**config.mk**
```make
export PLATFORM = asap7
export DESIGN_NAME = cut_agc_ctl
export DESIGN_NICKNAME = d
export VERILOG_FILES = /design/src/rtl/cut_agc_ctl.sv
export SDC_FILE = /design/constraint.sdc
export NUM_CORES = 1
export LEC_CHECK = 0
export BUFFER_PORTS_ARGS = -buffer_cell BUFx2_ASAP7_75t_R
export CAP_MARGIN = 10
export CORE_MARGIN = 1
export CORE_UTILIZATION = 55
export CORNER = BC
export DETAILED_ROUTE_END_ITERATION = 8
export PLACE_DENSITY = 0.77
export SKIP_CTS_REPAIR_TIMING = 1
export SYNTH_ARGS = -nofsm -noshare
export SYNTH_HDL_FRONTEND = slang
export SYNTH_SLANG_ARGS = --single-unit
```
**constraint.sdc**
```tcl
# times in ps, capacitances in fF
create_clock -name clk -period 500 [get_ports clk]
set_input_delay 100 -clock clk [delete_from_list [all_inputs] [get_ports clk]]
set_output_delay 100 -clock clk [all_outputs]
set_load 5 [all_outputs]
```
**src/rtl/cut_agc_ctl.sv**
```systemverilog
// cut_agc_ctl: frame-based gain controller for the 32-to-16-bit I/Q truncation stage.
// It counts saturated samples and tracks peak magnitude over each frame. At every
// frame boundary it picks the truncation setting for the next frame. With agc_en low
// it passes the manual setting straight through.
module cut_agc_ctl #(
  parameter int unsigned FRAME_LEN = 1024,
  parameter int unsigned CNT_W     = 16,
  parameter int unsigned SAT_HI    = 8,
  parameter logic [15:0] PEAK_LO   = 16'h3000,
  parameter int unsigned INIT_GAIN = 0
) (
  input  logic             clk,
  input  logic             rst,
  input  logic [15:0]      din_i,
  input  logic [15:0]      din_q,
  input  logic             din_valid,
  input  logic             agc_en,
  input  logic [2:0]       man_cut_ctl,
  output logic [2:0]       cut_ctl_out,
  output logic [2:0]       gain_idx,
  output logic [CNT_W-1:0] sat_cnt_last,
  output logic [15:0]      peak_last,
  output logic             frame_done
);

  localparam int unsigned DW = 16;
  localparam int unsigned GW = 3;

  localparam logic [1:0] S_IDLE   = 2'd0;
  localparam logic [1:0] S_ACCUM  = 2'd1;
  localparam logic [1:0] S_DECIDE = 2'd2;

  localparam logic [CNT_W-1:0] LAST_IDX = CNT_W'(FRAME_LEN - 1);
  localparam logic [CNT_W-1:0] SAT_HI_C = CNT_W'(SAT_HI);
  localparam logic [GW-1:0]    INIT_G   = GW'(INIT_GAIN);
  localparam logic [GW-1:0]    G_MAX    = 3'd7;
  localparam logic [DW-1:0]    POS_FS   = 16'h7fff;
  localparam logic [DW-1:0]    NEG_FS   = 16'h8000;

  // Gain index to truncation setting: ladder is 7,0,1,...,6 from least to most gain.
  function automatic logic [GW-1:0] f_map(input logic [GW-1:0] g);
    return (g == 3'd0) ? 3'd7 : g - 3'd1;
  endfunction

  // Truncation setting back to gain index.
  function automatic logic [GW-1:0] f_inv(input logic [GW-1:0] c);
    return (c == 3'd7) ? 3'd0 : c + 3'd1;
  endfunction

  // Unsigned magnitude of a signed sample; full-scale negative maps to 16'h8000.
  function automatic logic [DW-1:0] f_mag(input logic [DW-1:0] x);
    return x[DW-1] ? (~x + 16'd1) : x;
  endfunction

  logic [1:0]       r_state;
  logic [1:0]       w_state_nxt;

  logic [CNT_W-1:0] r_cnt;
  logic [CNT_W-1:0] r_sat_acc;
  logic [DW-1:0]    r_peak_acc;
  logic [CNT_W-1:0] r_snap_sat;
  logic [DW-1:0]    r_snap_peak;

  logic [GW-1:0]    r_gain;
  logic [GW-1:0]    r_cut;
  logic [CNT_W-1:0] r_sat_last;
  logic [DW-1:0]    r_peak_last;
  logic             r_done;

  logic             w_sat_smp;
  logic [DW-1:0]    w_mag_i;
  logic [DW-1:0]    w_mag_q;
  logic [DW-1:0]    w_peak_smp;
  logic [DW-1:0]    w_peak_nxt;
  logic [CNT_W-1:0] w_sat_nxt;
  logic             w_counting;
  logic             w_last;
  logic             w_step_dn;
  logic             w_step_up;
  logic [GW-1:0]    w_gain_dec;

  // Per-sample statistics: saturation flag and running peak including this sample.
  always_comb begin
    w_sat_smp  = (din_i == POS_FS) || (din_i == NEG_FS) ||
                 (din_q == POS_FS) || (din_q == NEG_FS);
    w_mag_i    = f_mag(din_i);
    w_mag_q    = f_mag(din_q);
    w_peak_smp = (w_mag_i > w_mag_q) ? w_mag_i : w_mag_q;
    w_peak_nxt = (w_peak_smp > r_peak_acc) ? w_peak_smp : r_peak_acc;
    w_sat_nxt  = r_sat_acc;
    if (w_sat_smp && !(&r_sat_acc)) begin
      w_sat_nxt = r_sat_acc + CNT_W'(1);
    end
  end

  // Samples are gathered in ACCUM and also in DECIDE, where they open the next frame.
  always_comb begin
    w_counting = agc_en && din_valid &&
                 ((r_state == S_ACCUM) || (r_state == S_DECIDE));
    w_last     = agc_en && din_valid && (r_state == S_ACCUM) && (r_cnt == LAST_IDX);
  end

  // Frame decision: back off on heavy saturation, otherwise step up on a quiet frame.
  always_comb begin
    w_step_dn  = (r_snap_sat > SAT_HI_C) && (r_gain != 3'd0);
    w_step_up  = (r_snap_sat == '0) && (r_snap_peak < PEAK_LO) && (r_gain != G_MAX);
    w_gain_dec = r_gain;
    if (w_step_dn) begin
      w_gain_dec = r_gain - 3'd1;
    end else if (w_step_up) begin
      w_gain_dec = r_gain + 3'd1;
    end
  end

  // Next-state logic; dropping agc_en always returns to IDLE.
  always_comb begin
    w_state_nxt = r_state;
    if (!agc_en) begin
      w_state_nxt = S_IDLE;
    end else begin
      case (r_state)
        S_IDLE:   w_state_nxt = S_ACCUM;
        S_ACCUM:  if (w_last) w_state_nxt = S_DECIDE;
        S_DECIDE: w_state_nxt = S_ACCUM;
        default:  w_state_nxt = S_IDLE;
      endcase
    end
  end

  // State register; reset lands directly in the mode selected by agc_en.
  always_ff @(posedge clk) begin
    if (rst) begin
      r_state <= agc_en ? S_ACCUM : S_IDLE;
    end else begin
      r_state <= w_state_nxt;
    end
  end

  // Frame accumulators and end-of-frame snapshot.
  always_ff @(posedge clk) begin
    if (rst) begin
      r_cnt       <= '0;
      r_sat_acc   <= '0;
      r_peak_acc  <= '0;
      r_snap_sat  <= '0;
      r_snap_peak <= '0;
    end else if (!agc_en || (r_state == S_IDLE)) begin
      r_cnt      <= '0;
      r_sat_acc  <= '0;
      r_peak_acc <= '0;
    end else if (w_last) begin
      r_snap_sat  <= w_sat_nxt;
      r_snap_peak <= w_peak_nxt;
      r_cnt       <= '0;
      r_sat_acc   <= '0;
      r_peak_acc  <= '0;
    end else if (w_counting) begin
      r_cnt      <= r_cnt + CNT_W'(1);
      r_sat_acc  <= w_sat_nxt;
      r_peak_acc <= w_peak_nxt;
    end
  end

  // Registered decision outputs: manual tracking in IDLE, one update per frame in DECIDE.
  always_ff @(posedge clk) begin
    if (rst) begin
      r_gain      <= INIT_G;
      r_cut       <= f_map(INIT_G);
      r_sat_last  <= '0;
      r_peak_last <= '0;
      r_done      <= 1'b0;
    end else begin
      r_done <= 1'b0;
      if (r_state == S_IDLE) begin
        r_cut  <= man_cut_ctl;
        r_gain <= f_inv(man_cut_ctl);
      end else if ((r_state == S_DECIDE) && agc_en) begin
        r_gain      <= w_gain_dec;
        r_cut       <= f_map(w_gain_dec);
        r_sat_last  <= r_snap_sat;
        r_peak_last <= r_snap_peak;
        r_done      <= 1'b1;
      end
    end
  end

  assign cut_ctl_out  = r_cut;
  assign gain_idx     = r_gain;
  assign sat_cnt_last = r_sat_last;
  assign peak_last    = r_peak_last;
  assign frame_done   = r_done;

endmodule

```
**asap7_excerpts/config.mk**
```make
# Some lines of asap7/config.mk
# The design's config.mk overrides what is set with ?=.
export DONT_USE_CELLS          = *x1p*_ASAP7* *xp*_ASAP7*
export DONT_USE_CELLS          += SDF* ICG*
export MIN_ROUTING_LAYER       ?= M2
export MIN_CLK_ROUTING_LAYER   ?= M4
export MAX_ROUTING_LAYER       ?= M7
```
**asap7_excerpts/tech.lef**
```lef
# Some lines of asap7/lef/asap7_tech_1x_201209.lef
LAYER M1
  TYPE ROUTING ;
  DIRECTION VERTICAL ;
  PITCH 0.036 ;
  WIDTH 0.018 ;
END M1
LAYER M2
  TYPE ROUTING ;
  DIRECTION HORIZONTAL ;
  WIDTH 0.018 ;
  PITCH 0.045 0.036 ;
END M2
LAYER M3
  TYPE ROUTING ;
  DIRECTION VERTICAL ;
  PITCH 0.036 ;
  WIDTH 0.018 ;
END M3
LAYER M4
  TYPE ROUTING ;
  DIRECTION HORIZONTAL ;
  PITCH 0.048 ;
  WIDTH 0.024 ;
END M4
LAYER M5
  TYPE ROUTING ;
  DIRECTION VERTICAL ;
  PITCH 0.048 ;
  WIDTH 0.024 ;
END M5
LAYER M6
  TYPE ROUTING ;
  DIRECTION HORIZONTAL ;
  PITCH 0.064 ;
  WIDTH 0.032 ;
END M6
LAYER M7
  TYPE ROUTING ;
  DIRECTION VERTICAL ;
  PITCH 0.064 ;
  WIDTH 0.032 ;
  TYPE ROUTING ;
  DIRECTION VERTICAL ;
END M7
# Some lines of asap7/lef/asap7sc7p5t_28_R_1x_220121a.lef
SITE asap7sc7p5t
  CLASS CORE ;
  SIZE 0.054 BY 0.270 ;
END asap7sc7p5t
```
**asap7_excerpts/setRC.tcl**
```tcl
# Some lines of asap7/setRC.tcl
# kohm/um and fF/um, for estimates until the routed wires are extracted.
set_layer_rc -layer M2 -resistance 4.62311E-02 -capacitance 1.84542E-01
set_layer_rc -layer M3 -resistance 3.63251E-02 -capacitance 1.53955E-01
set_layer_rc -layer M4 -resistance 2.03083E-02 -capacitance 1.89434E-01
set_layer_rc -layer M5 -resistance 1.93005E-02 -capacitance 1.71593E-01
set_layer_rc -layer M6 -resistance 1.18619E-02 -capacitance 1.76146E-01
set_layer_rc -layer M7 -resistance 1.25311E-02 -capacitance 1.47030E-01
set_wire_rc -signal -resistance 3.23151E-02 -capacitance 1.73323E-01
set_wire_rc -clock -resistance 5.13971E-02 -capacitance 1.44549E-01
```
**asap7_excerpts/cells.lib**
```liberty
/* An excerpt, not the whole library; the values are those that the flow read. It holds, for a
   selection of cell families, the type with the most instances after synthesis of run 1. Some cells
   of the worst setup path after layout of run 1 are included. Some of that path's arcs have their
   delay table, in full. Of an arc's conditions, only those that set its delay on the path are kept.
   Further tables are examples, with their first few index points only. Units and nominal
   conditions, the same in each file, are given once. Other cells, attributes and tables are
   omitted. */
/* asap7/lib/NLDM/asap7sc7p5t_AO_RVT_FF_nldm_211120.lib.gz */
library (asap7sc7p5t_AO_RVT_FF_nldm_211120) {
  delay_model : table_lookup;
  capacitive_load_unit (1,ff);
  leakage_power_unit : "1pW";
  time_unit : "1ps";
  voltage_unit : "1V";
  input_threshold_pct_fall : 50;
  input_threshold_pct_rise : 50;
  nom_temperature : 0;
  nom_voltage : 0.77;
  output_threshold_pct_fall : 50;
  output_threshold_pct_rise : 50;
  slew_lower_threshold_pct_fall : 10;
  slew_lower_threshold_pct_rise : 10;
  slew_upper_threshold_pct_fall : 90;
  slew_upper_threshold_pct_rise : 90;
  operating_conditions (PVT_0P77V_0C) {
    process : 1;
    temperature : 0;
    voltage : 0.77;
  }
  lu_table_template (delay_template_7x7_x1) {
    variable_1 : input_net_transition;
    variable_2 : total_output_net_capacitance;
  }
  cell (AO211x2_ASAP7_75t_R) {
    area : 0.23328;
    pin (Y) {
      direction : output;
      function : "(A1 * A2) + (B) + (C)";
      timing () {
        related_pin : "B";
        timing_sense : positive_unate;
        timing_type : combinational;
        when : "(A1 * !A2 * !C)";
        cell_rise (delay_template_7x7_x1) {
          index_1 ("5, 10, 20, 40, 80, 160, 320");
          index_2 ("1.44, 2.88, 5.76, 11.52, 23.04, 46.08, 92.16");
          values ( \
            "17.3594, 19.9126, 24.2706, 32.1995, 47.5286, 77.9693, 138.749", \
            "18.7675, 21.3153, 25.663, 33.5975, 48.9304, 79.3774, 140.16", \
            "21.8675, 24.4026, 28.7498, 36.6788, 52.0194, 82.4707, 143.257", \
            "26.898, 29.5232, 33.9031, 41.8965, 57.2103, 87.6898, 148.484", \
            "33.9506, 36.7238, 41.2305, 49.264, 64.7629, 95.1945, 155.995", \
            "43.7911, 46.8395, 51.5808, 59.716, 75.1002, 105.592, 166.576", \
            "57.8653, 61.2941, 66.5592, 75.0326, 90.4952, 120.939, 181.73" \
          );
        }
      }
    }
    pin (A1) {
      direction : input;
      capacitance : 0.99904;
    }
    pin (A2) {
      direction : input;
      capacitance : 0.946684;
    }
    pin (B) {
      direction : input;
      capacitance : 0.903784;
    }
    pin (C) {
      direction : input;
      capacitance : 0.944065;
    }
  }
}
/* asap7/lib/NLDM/asap7sc7p5t_INVBUF_RVT_FF_nldm_220122.lib.gz */
library (asap7sc7p5t_INVBUF_RVT_FF_nldm_211120) {
  lu_table_template (delay_template_7x7_x1) {
    variable_1 : input_net_transition;
    variable_2 : total_output_net_capacitance;
  }
  cell (BUFx3_ASAP7_75t_R) {
    area : 0.08748;
    pin (Y) {
      direction : output;
      function : "A";
      timing () {
        related_pin : "A";
        timing_sense : positive_unate;
        timing_type : combinational;
        cell_rise (delay_template_7x7_x1) {
          index_1 ("5, 10, 20, 40, 80, 160, 320");
          index_2 ("1.44, 2.88, 5.76, 11.52, 23.04, 46.08, 92.16");
          values ( \
            "11.5991, 13.2707, 16.1685, 21.4832, 31.7658, 52.1587, 92.8633", \
            "13.1278, 14.7776, 17.6644, 22.9715, 33.2555, 53.6453, 94.3518", \
            "15.8255, 17.495, 20.3944, 25.6585, 35.9459, 56.3511, 97.0527", \
            "19.397, 21.1285, 24.0605, 29.4169, 39.6587, 60.0748, 100.767", \
            "24.01, 25.8579, 28.8689, 34.2457, 44.549, 64.9698, 105.804", \
            "29.7434, 31.8028, 35.0564, 40.4207, 50.6544, 71.1613, 111.883", \
            "36.184, 38.5544, 42.1955, 48.0169, 58.3653, 78.6883, 119.356" \
          );
        }
      }
    }
    pin (A) {
      direction : input;
      capacitance : 0.693513;
    }
  }
  cell (INVx1_ASAP7_75t_R) {
    area : 0.04374;
    leakage_power () {
      value : 32.6162;
    }
    pin (Y) {
      direction : output;
      function : "!A";
    }
    pin (A) {
      direction : input;
      capacitance : 0.683716;
    }
  }
}
/* asap7/lib/NLDM/asap7sc7p5t_SIMPLE_RVT_FF_nldm_211120.lib.gz */
library (asap7sc7p5t_SIMPLE_RVT_FF_nldm_250407) {
  lu_table_template (delay_template_7x7) {
    variable_1 : input_net_transition;
    variable_2 : total_output_net_capacitance;
  }
  power_lut_template (power_template_7x7) {
    variable_1 : input_transition_time;
    variable_2 : total_output_net_capacitance;
  }
  cell (NAND2x1_ASAP7_75t_R) {
    area : 0.08748;
    cell_leakage_power : 73.0228;
    leakage_power () {
      value : 73.0228;
    }
    pin (Y) {
      direction : output;
      function : "(!A) + (!B)";
      internal_power () {
        related_pin : "B";
        rise_power (power_template_7x7) {
          index_1 ("5, 10, 20");
          index_2 ("0.72, 1.44, 2.88");
          values ( \
            "0.258992, 0.283162, 0.305277", \
            "0.236216, 0.257186, 0.281577", \
            "0.228164, 0.240709, 0.257539" \
          );
        }
      }
    }
    pin (A) {
      direction : input;
      capacitance : 1.07898;
    }
    pin (B) {
      direction : input;
      capacitance : 1.08055;
    }
  }
  cell (NOR3x1_ASAP7_75t_R) {
    area : 0.16038;
    pin (Y) {
      direction : output;
      function : "(!A * !B * !C)";
      timing () {
        related_pin : "A";
        timing_sense : negative_unate;
        timing_type : combinational;
        cell_rise (delay_template_7x7) {
          index_1 ("5, 10, 20, 40, 80, 160, 320");
          index_2 ("0.72, 1.44, 2.88, 5.76, 11.52, 23.04, 46.08");
          values ( \
            "6.5491, 8.56408, 12.4378, 19.9998, 34.9844, 64.8903, 124.518", \
            "7.87921, 9.92119, 13.8058, 21.4021, 36.4334, 66.3029, 125.986", \
            "9.55968, 12.2477, 16.7024, 24.3232, 39.3542, 69.2684, 128.99", \
            "11.7696, 15.2238, 20.8781, 30.1026, 45.3081, 75.283, 134.99", \
            "14.5459, 18.9811, 26.3959, 38.2301, 56.8136, 87.3586, 147.068", \
            "18.1054, 23.7526, 33.2829, 48.5728, 72.8269, 110.281, 171.413", \
            "22.2067, 29.6078, 41.7849, 61.4368, 92.863, 141.954, 217.339" \
          );
        }
      }
    }
    pin (A) {
      direction : input;
      capacitance : 1.43523;
    }
    pin (B) {
      direction : input;
      capacitance : 1.39649;
    }
    pin (C) {
      direction : input;
      capacitance : 1.3572;
    }
  }
}
/* asap7/lib/NLDM/asap7sc7p5t_SEQ_RVT_FF_nldm_220123.lib */
library (asap7sc7p5t_SEQ_RVT_FF_nldm_220123) {
  power_lut_template (passive_power_template_7x1) {
    variable_1 : input_transition_time;
  }
  cell (DFFHQNx1_ASAP7_75t_R) {
    area : 0.2916;
    leakage_power () {
      value : 150.698;
    }
    pin (QN) {
      direction : output;
      function : "IQN";
    }
    pin (CLK) {
      direction : input;
      capacitance : 0.52201;
      internal_power () {
        when : "(!D * !QN)";
        fall_power (passive_power_template_7x1) {
          index_1 ("5, 10");
          values ( \
            "0.729938, 0.724046" \
          );
        }
      }
    }
    pin (D) {
      direction : input;
      capacitance : 0.62135;
    }
    ff (IQN,IQNN) {
      clocked_on : "CLK";
      next_state : "!D";
    }
  }
}
```
---- Word-level counts from Yosys, hierarchy flattened ----
Cells that the tools add are included.
storage, ports and cells
  register bits after elaboration ......... 121
  latch bits .............................. 0
  memory bits (writable) .................. 0
  bits in read-only memories .............. 0
  input bits .............................. 39
  output and inout bits ................... 39
  logic and storage cells ................. 83
  memories ................................ 0
operators by class
  $add $sub $neg .......................... 8
  $mul .................................... 0
  divide/modulo/power cells ............... 0
  order comparisons ....................... 4
  eq/ne operators ......................... 10
  shift operators ......................... 0
  mux-type cells .......................... 19
  bitwise operators ....................... 4
  reduce and logical (&&, ||, !) cells .... 27
operators by type and width
  operator                                                        count
  2-to-1 mux 16 bit                                               5
  adder 16 x 1 -> 16 bit, second input constant                   4
  equality test 16 x 15 -> 1 bit, second input constant           2
  equality test 16 bit, second input constant                     2
  greater-than comparator 16 bit                                  2
  NOT 16 bit                                                      2
  2-to-1 mux 3 bit                                                8
  equality test 16 x 10 -> 1 bit, second input constant           1
  greater-than comparator 16 x 4 -> 1 bit, second input constant  1
  zero test 16 bit                                                1
  less-than comparator 16 x 14 -> 1 bit, second input constant    1
  AND reduction 16 bit                                            1
  logical AND 1 bit                                               9
  adder 3 x 1 -> 3 bit, second input constant                     2
  2-to-1 mux 2 bit                                                3
  subtractor 3 x 1 -> 3 bit, second input constant                2
  logical OR 1 bit                                                5
  inequality test 4 bit, second input constant                    1
  case mux 2 bit (2 select lines)                                 1
  AND reduction 2 bit                                             2
  OR reduction 2 bit                                              2
  equality test 3 bit, second input constant                      1
  zero test 3 bit                                                 1
  inequality test 3 bit, second input constant                    1
  9 further kinds                                                 12

---- Longest topological paths before layout ----
Gate-level depths: netlist of run 1.
  depth after elaboration ................. 9
  depth in mapped cells ................... 20
  depth with buffers taken out ............ 16

---- Worst setup path before layout of run 1 ----
No wires, ideal clock.
  path kind ............................... input -> register
  start point ............................. in din_i[1]
  end point ............................... reg r_snap_peak[6]
  setup time .............................. 14.7 ps
  data arrival time ....................... 528.5 ps
  required time ........................... 485.3 ps
  slack ................................... -43.2 ps
  cell stages on the path ................. 20
  cells stage by stage .................... BUFx3 -> OR4x1 -> BUFx6f -> OR3x1 -> OA21x2 -> XOR2x2 -> XNOR2x2 -> OR4x1 -> AND3x1 -> AOI211x1 -> BUFx3 -> NOR2x1 -> AO21x2 -> OA211x2 -> OA211x2 -> OA221x2 -> BUFx3 -> OA21x2 -> AO21x1 -> AOI21x1
on the way
  word-level cells in the longest chain between the ends .. 7
RTL lines
  element                         RTL line  text
  start, declared                 14        input logic [15:0] din_i,
  NOT 16 bit                      52        return x[DW-1] ? (~x + 16'd1) : x;
  adder 16 x 1 -> 16 bit          52
  2-to-1 mux 16 bit *             52
  greater-than comparator 16 bit  88        w_peak_smp = (w_mag_i > w_mag_q) ? w_mag_i : w_mag_q;
  2-to-1 mux 16 bit *             88
  greater-than comparator 16 bit  89        w_peak_nxt = (w_peak_smp > r_peak_acc) ? w_peak_smp : r_peak_acc;
  2-to-1 mux 16 bit *             89
  end signal, assigned            153       r_snap_peak <= w_peak_nxt;
  end, declared                   62        logic [DW-1:0] r_snap_peak;
Every way passes the cells marked *; elsewhere a longest branch is shown, timed or not.
A chain may end at the register's enable or synchronous reset.

---- Worst setup path in the final report of run 1 ----
  start point ............................. in din_q[5]
  end point ............................... reg r_snap_peak[1]
on the way
  word-level cells in the longest chain between the ends .. 7
RTL lines
  element                         RTL line  text
  start, declared                 15        input logic [15:0] din_q,
  NOT 16 bit                      52
  adder 16 x 1 -> 16 bit          52
  2-to-1 mux 16 bit *             52
  greater-than comparator 16 bit  88
  2-to-1 mux 16 bit *             88
  greater-than comparator 16 bit  89
  2-to-1 mux 16 bit *             89
Marks and branches as above.

---- The excerpt's cells in the synthesized netlist of run 1 ----
instances and area
  cell type                      count  area (um^2)
  DFFHQNx1                       121    35.284
  NAND2x1                        87     7.611
  INVx1                          72     3.149
  BUFx3                          7      0.612
  NOR3x1                         2      0.321
  AO211x2                        1      0.233
  types not in the excerpt (38)  639    68.818
  all cells                      929    116.028

---- Cell delays on the worst setup path of the routed design of run 1 ----
Loads are pin plus wire capacitance. Wire resistance can move a delay away from a plain table lookup.
start of the path
  path kind ............................... input -> register
  input arrival ........................... 100.0 ps
arcs
  cell type  arc    edges       input wire delay (ps)  input transition (ps)  fanout  load capacitance (fF)  cell delay (ps)  arrival at the output (ps)
  BUFx2      A->Y   fall->fall  0.0                    0.1                    2       1.49                   11.8             111.9
  OR4x1      D->Y   fall->fall  0.1                    7.1                    6       5.65                   40.8             152.7
  OR2x2      A->Y   fall->fall  0.5                    35.3                   3       2.14                   23.8             177.1
  OA21x2     A2->Y  fall->fall  0.1                    10.4                   2       1.89                   19.1             196.3
  XOR2x2     A->Y   fall->rise  0.2                    9.4                    3       2.59                   26.8             223.4
  XNOR2x2    B->Y   rise->fall  0.2                    12.5                   1       0.69                   24.9             248.4
  OR4x1      D->Y   fall->fall  0.1                    6.6                    2       3.13                   33.7             282.1
  NOR3x1     A->Y   fall->rise  0.7                    23.0                   2       2.07                   14.6             297.5
  BUFx3      A->Y   rise->rise  0.2                    21.1                   1       0.94                   15.4             313.1
  AO211x2    B->Y   rise->rise  0.1                    5.8                    4       3.37                   20.8             333.9
  BUFx6f     A->Y   rise->rise  0.1                    15.3                   19      14.78                  19.3             353.3
  OA21x2     A2->Y  rise->rise  2.6                    21.0                   2       2.35                   20.9             376.9
  XNOR2x2    B->Y   rise->fall  0.3                    11.7                   1       1.01                   25.3             402.5
  OR5x1      D->Y   fall->fall  0.1                    8.0                    1       1.07                   33.1             435.7
  OA221x2    A2->Y  fall->fall  0.1                    13.2                   4       6.27                   36.6             472.4
  BUFx6f     A->Y   fall->fall  0.6                    22.7                   9       6.83                   18.7             491.7
  OA21x2     A2->Y  fall->fall  1.5                    11.2                   1       0.69                   17.4             510.6
  AO21x1     B->Y   fall->fall  0.0                    6.2                    1       1.63                   17.8             528.5
  AOI21x1    A2->Y  fall->rise  0.3                    12.4                   1       0.95                   9.8              538.6
at the end point
  data arrival time ....................... 538.7 ps
  required time ........................... 544.1 ps
  slack ................................... 5.5 ps

==> impl_metrics.yaml, run 1 <==
setup_path:
  crit_top_cell: "OA21x2"
  path_delay_family: "simple AND/OR/NAND/NOR gates"
  crit_path_end_kind: "flip-flop"
  worstSetupPathType: "input port to flip-flop"
  setup.worst_path.start: "din_q[5]"
  worstReg2RegStart: "r_sat_acc[6]$_SDFFE_PP0P_"
  start_kind: "input port"
  cp.arrival_ps: 539
  cp_slowest_cell: "OR4x1"
  crit_required_ps: 544
  endpoint: "r_snap_peak[1]$_SDFFE_PP0P_"
  cp.buffers_inverters: 4
  slowest_delay_ps: 41
  crit_cells: 19
  rr_endpoint: "r_snap_sat[14]$_SDFFE_PP0P_"
  r2r_setup_slack_ps: 138
  path_max_fanout: 19
  crit_chain: "BUFx2, OR4x1, OR2x2, OA21x2, XOR2x2, XNOR2x2, OR4x1, NOR3x1, BUFx3, AO211x2, BUFx6f, OA21x2, XNOR2x2, OR5x1, OA221x2, BUFx6f, OA21x2, AO21x1, AOI21x1"
  rr_worst_depth: 14
timing:
  finalSetupTns_ps: 0
  setup_viol: 0
  clock_skew_ps: 5.84
  finalWorstSetupSlack_ps: 5.47
  tightest_slew_ps: 231
  slew_viol_final: 0
  max_freq_mhz: 2020
  fin_crit_sh_pct: 98.9
  holdWs_ps: 45.0
  rsz0062_at_grt: "false"
  relSlewSlack_pct: 27.9
  hold_viol_final: 0
  period_minus_slack_ps: 495
die:
  die_y_um: 16.5
  dieArea_um2: 273
  die_width_um: 16.5
  row_count: 53
  start_util_pct: 56.0
  fp.coreArea_um2: 207
  io_pins: 78
drt:
  vias: 8705
  vias_per_cell: 7.11
  antenna_left: 0
  drt_iter0_drc: 169
  routedWlPerCell_um: 1.78
  first_pass_iters: 4
  drt-m2-wl_um: 916
  route.m3.wl_um: 1040
  drcViolationCount: 0
  dr_wl_m4_um: 178
  totalWireLength_um: 2180
power_and_ir_drop:
  leakage_nw: 98.9
  p_total_w: 0.00124
  ir_drop_mv: 3.58
  power_density_mw_per_mm2: 8930
place:
  io_buffers: 77
  dp_hpwl_um: 1720
  place_congestion: 0.557
  dp_worst_setup_slack_ps: -52.1
  dpl-instance-area_um2: 133
cts:
  cts_tree: "built"
  htreeDepth: 4
  clk_latency_ps: 63
  root_buffer: "BUFx4"
  clock-sinks: 121
  cts_buffers: 17
  cts_buffer_depth: 2
  path_clk_slew_ps: 12
yosys:
  syn-instance-count: 929
  ys_warn_count: 1
  synth.area.top_cells: "DFFHQNx1 (30%), NAND2x1 (6.6%), OA211x2 (5.8%), XNOR2x2 (5.4%), AO21x1 (5.2%)"
  syn_area_um2: 116
  ys.flop_type: "DFFHQNx1"
  ys_seq_area_share_pct: 30.4
  synth_cell_types: 44
  synth_top_area_share_pct: 30.4
  synth_top_cell_by_area: "DFFHQNx1"
  synthArstFlopShare_pct: 0
  synth_nets: 968
  syn_avg_cell_area_um2: 0.125
  ys_ff_latch: 121
global_routing:
  track_usage_pct: 9.90
  grt_max_degree: 67
  gr-total-overflow: 0
  grt_pass1_wl_um: 3550
  first_global_vias: 7708
run:
  drv_cap: 0
layout:
  stdcell_area_um2: 139
  syn_to_final_growth_pct: 20.1
  layout_common_cells: "BUFx3 (128), DFFHQNx1 (121), NAND2x1 (87), BUFx2 (81), INVx1 (72)"
  antenna_cells: 0
  nets: 1145
  final_common_cell: "BUFx3"
  drive_above_1_share_pct: 47.5
  fillers: 1115
worst_hold_path:
  hold_path_class: "flip-flop to flip-flop"
outcome:
  status: "finished, final reports clean"
[worst reg2reg max path: stages (launching register included)]
cell      delay (ps)
DFFHQNx1          53
OR4x1             31
OR4x1             27
OR4x1             27
OR4x1             29
OAI21x1           12
OR2x2             22
OR3x1             16
OR3x1             15
OR3x1             20
OR3x1             18
BUFx3             17
OR3x1             19
XOR2x2            27
OA211x2           18
[cell type report]
class | count | area [um2] | share of cell area (%)
Clock buffer | 28 | 5.99 | 4.30
Clock inverter | 4 | 0.394 | 0.282
Inverter | 72 | 3.15 | 2.26
Multi-Input combinational cell | 680 | 73.3 | 52.6
Sequential cell | 121 | 35.3 | 25.3
Tap cell | 106 | 3.09 | 2.22
Timing Repair Buffer | 214 | 18.1 | 13.0
[cell usage after synthesis (2+ instances only)]
| library cell | n |
|---|---|
| OA21x2 | 54 |
| DFFHQNx1 | 121 |
| INVx1 | 72 |
| OA211x2 | 58 |
| OR4x1 | 20 |
| OAI21x1 | 17 |
| BUFx2 | 47 |
| AOI22x1 | 2 |
| AND3x1 | 33 |
| OR5x1 | 4 |
| AO21x2 | 2 |
| AO22x1 | 6 |
| AOI21x1 | 37 |
| XOR2x2 | 32 |
| NAND2x1 | 87 |
| OA31x2 | 8 |
| OR3x1 | 67 |
| AND5x1 | 7 |
| AO32x1 | 2 |
| AO221x1 | 5 |
| BUFx3 | 7 |
| AO21x1 | 69 |
| MAJx2 | 5 |
| AND2x2 | 37 |
| NOR2x1 | 21 |
| NOR3x1 | 2 |
| AND4x1 | 9 |
| OA22x2 | 2 |
| XNOR2x1 | 3 |
| XNOR2x2 | 39 |
| AOI211x1 | 3 |
| OR2x2 | 39 |
[layer usage]
metal  global-route usage (%)  part of all wire [%]  up-vias
M5                       1.84                   1.7        0
M3                       19.3                    48      416
M1                          -                     -     3594
M2                       24.3                    42     4658
M7                          0                     0        -
M4                       2.80                   8.2       37
M6                          0                     0        0
[through the flow]
stage               instances  util (%)
floorplan                 929         -
global placement         1191      64.1
detailed placement       1191      64.1
CTS                      1223      67.2
global route             1225      67.3
finish                   1225      67.3
[worst min-delay path by stage]
stage / from / end / cells past startpoint
floorplan: r_snap_sat[15]$_SDFFE_PP0P_ / r_snap_sat[15]$_SDFFE_PP0P_ / 1
global placement: r_snap_sat[15]$_SDFFE_PP0P_ / r_snap_sat[15]$_SDFFE_PP0P_ / 1
detailed placement: r_snap_sat[15]$_SDFFE_PP0P_ / r_snap_sat[15]$_SDFFE_PP0P_ / 1
CTS: r_snap_sat[15]$_SDFFE_PP0P_ / r_snap_sat[15]$_SDFFE_PP0P_ / 1
global route: r_snap_sat[15]$_SDFFE_PP0P_ / r_snap_sat[15]$_SDFFE_PP0P_ / 1
finish: r_snap_sat[15]$_SDFFE_PP0P_ / r_snap_sat[15]$_SDFFE_PP0P_ / 1
[cells by family after synthesis]
| logic type | count (synthesis) | share of synthesized area [%] |
|---|---|---|
| simple gates | 331 | 26.1 |
| compound gates | 270 | 26.2 |
| buf+inv | 128 | 6.42 |
| flops | 121 | 30.4 |
| xor+xnor | 74 | 10.3 |
| fa+ha+maj | 5 | 0.565 |
[power breakdown]
group / internal (W) / total, W / switching (W)
Clock: 0.000342 / 0.000502 / 0.000160
Combinational: 0.000211 / 0.000371 / 0.000161
Sequential: 0.000368 / 0.000371 / 0.00000265
[flip-flops by register name (all words and copies together) (netlist names)]
name and count:
r_cnt 16, gain_idx 3, sat_cnt_last 16, r_state 2, peak_last 16, r_snap_peak 16
cut_ctl_out 3, frame_done 1, r_snap_sat 16, r_sat_acc 16, r_peak_acc 16
Power figures use the tool's default switching activity.
==> inputs of run 2 (changes only) <==
--- a/config.mk
+++ b/config.mk
@@ -11,7 +11,8 @@
 export CORE_UTILIZATION = 55
 export CORNER = BC
 export DETAILED_ROUTE_END_ITERATION = 8
-export PLACE_DENSITY = 0.77
+export HOLD_SLACK_MARGIN = 6.0
+export PLACE_DENSITY_LB_ADDON = 0.25
 export SKIP_CTS_REPAIR_TIMING = 1
 export SYNTH_ARGS = -nofsm -noshare
 export SYNTH_HDL_FRONTEND = slang
==> run 2 against run 1 <==
  * Clock skew fell by 0.60 ps
  * Register-to-register slack improved by 2 ps
  * Clock-buffer cell count fell by 5
  * Final area fell by 0.61%
  * Fmax rose by 1.3%
  * Via count fell by 0.10%
  * Largest cell class unchanged
  * Worst hold slack improved by 0.30 ps
  * Routed wire length fell by 2.3%
  * Critical endpoint is now r_peak_acc[11]$_SDFFE_PP0P_
  * Die area did not move
  * Critical path depth did not move
  * Combinational power fell by 2%
==> impl_metrics.yaml, run 2 (synthesis gave the netlist of run 1 again) <==
place:
  dp_hpwl_um: 1680
  io_buffers: 77
  place_congestion: 0.564
  placed_cells: 1180
power_and_ir_drop:
  ir_drop_mv: 3.38
  power_density_mw_per_mm2: 8780
  p_total_w: 0.00122
  leakage_nw: 97.5
die:
  dieArea_um2: 273
  start_util_pct: 56.0
  die_width_um: 16.5
  io_pins: 78
  die_y_um: 16.5
  fp.coreArea_um2: 207
  row_count: 53
layout:
  antenna_cells: 0
  drive_above_1_share_pct: 46.8
  layout_common_cells: "DFFHQNx1 (121), BUFx3 (111), NAND2x1 (87), BUFx2 (77), INVx1 (72)"
  fillers: 1139
  syn_to_final_growth_pct: 19.4
  nets: 1132
  final_cells: 1211
  final_common_cell: "DFFHQNx1"
timing:
  tightest_slew_ps: 240
  setup_viol: 0
  relSlewSlack_pct: 24.9
  slew_viol_final: 0
  holdWs_ps: 45.3
  fin_crit_sh_pct: 97.7
  max_freq_mhz: 2050
  hold_viol_final: 0
  clock_skew_ps: 5.24
  rsz0062_at_grt: "false"
  period_minus_slack_ps: 488
drt:
  antenna_left: 0
  dr_wl_m4_um: 196
  totalWireLength_um: 2130
  drcViolationCount: 0
  drt-m2-wl_um: 905
  drt_iter0_drc: 214
  routedWlPerCell_um: 1.76
  vias: 8696
  vias_per_cell: 7.18
  first_pass_iters: 2
  route.m3.wl_um: 982
setup_path:
  crit_required_ps: 544
  start_kind: "input port"
  worstSetupPathType: "input port to flip-flop"
  path_max_fanout: 14
  crit_path_end_kind: "flip-flop"
  cp.arrival_ps: 532
global_routing:
  grt_pass1_wl_um: 3510
  grt_max_degree: 67
  first_global_vias: 7787
  track_usage_pct: 9.71
  gr-total-overflow: 0
outcome:
  status: "finished, final reports clean"
cts:
  cts_tree: "built"
  clock-sinks: 121
  cts_buffer_depth: 2
  root_buffer: "BUFx4"
  htreeDepth: 4
  clk_latency_ps: 63
  cts_buffers: 17
  path_clk_slew_ps: 11
run:
  drv_cap: 0
worst_hold_path:
  hold_path_class: "flip-flop to flip-flop"
-- run 2: worst paths after layout --
check	slack [ps]	cells after the start	from	to
worst max-delay path	12	19	din_q[4]	r_peak_acc[11]$_SDFFE_PP0P_
worst min-delay path	45	1	gain_idx[0]$_SDFFE_PP0P_	gain_idx[0]$_SDFFE_PP0P_
worst max register to register	140	14	r_sat_acc[6]$_SDFFE_PP0P_	r_snap_sat[14]$_SDFFE_PP0P_
worst min register to register	45	1	gain_idx[0]$_SDFFE_PP0P_	gain_idx[0]$_SDFFE_PP0P_
-- run 2: area by class of cell --
class                           instances  area, um2  share of cell area, %
Tap cell                              106       3.09                   2.23
Multi-Input combinational cell        680       73.3                   52.9
Inverter                               72       3.15                   2.27
Clock inverter                          8       1.20                  0.863
Sequential cell                       121       35.3                   25.5
Timing Repair Buffer                  201       17.2                   12.4
Clock buffer                           23       5.26                   3.80
-- run 2: layer usage --
layer / vias up / share of wire, % / global-route usage (%)
M1: 3566 / - / -
M2: 4698 / 43 / 23.6
M3: 385 / 46 / 18.5
M4: 47 / 9.2 / 3.05
M5: 0 / 2.1 / 2.20
M6: 0 / 0 / 0
M7: - / 0 / 0
-- run 2: through the flow --
step	utilization, %	TNS, ps	setup WS (ps)	cell area, um2
finish	66.9	0	11.7	139
global route	66.9	0	3.64	139
CTS	66.9	0	15.8	139
detailed placement	63.8	-1216	-42.1	132
global placement	63.8	-1148	-39.3	132
floorplan	-	-834	-31.5	117
-- run 2: power breakdown --
group          total (W)  switching (W)  internal (W)  leakage [nW]
Sequential      0.000371     0.00000261      0.000368          19.9
Combinational   0.000363       0.000157      0.000206          71.9
Clock           0.000482       0.000171      0.000311          5.73
Total            0.00122       0.000330      0.000885          97.5
-- run 2: worst max-delay path, cell delays in order --
cell and delay [ps]:
BUFx2 14, OR4x1 40, OR2x2 24, OA21x2 19, XOR2x2 25, XNOR2x2 25
OR4x1 33, NOR3x1 15, AO211x2 30, BUFx6f 20, OR3x1 18, AND5x1 27
AND2x2 18, AND5x2 23, OA221x2 24, NOR2x2 17, BUFx6f 19, OR3x1 23
AOI21x1 10
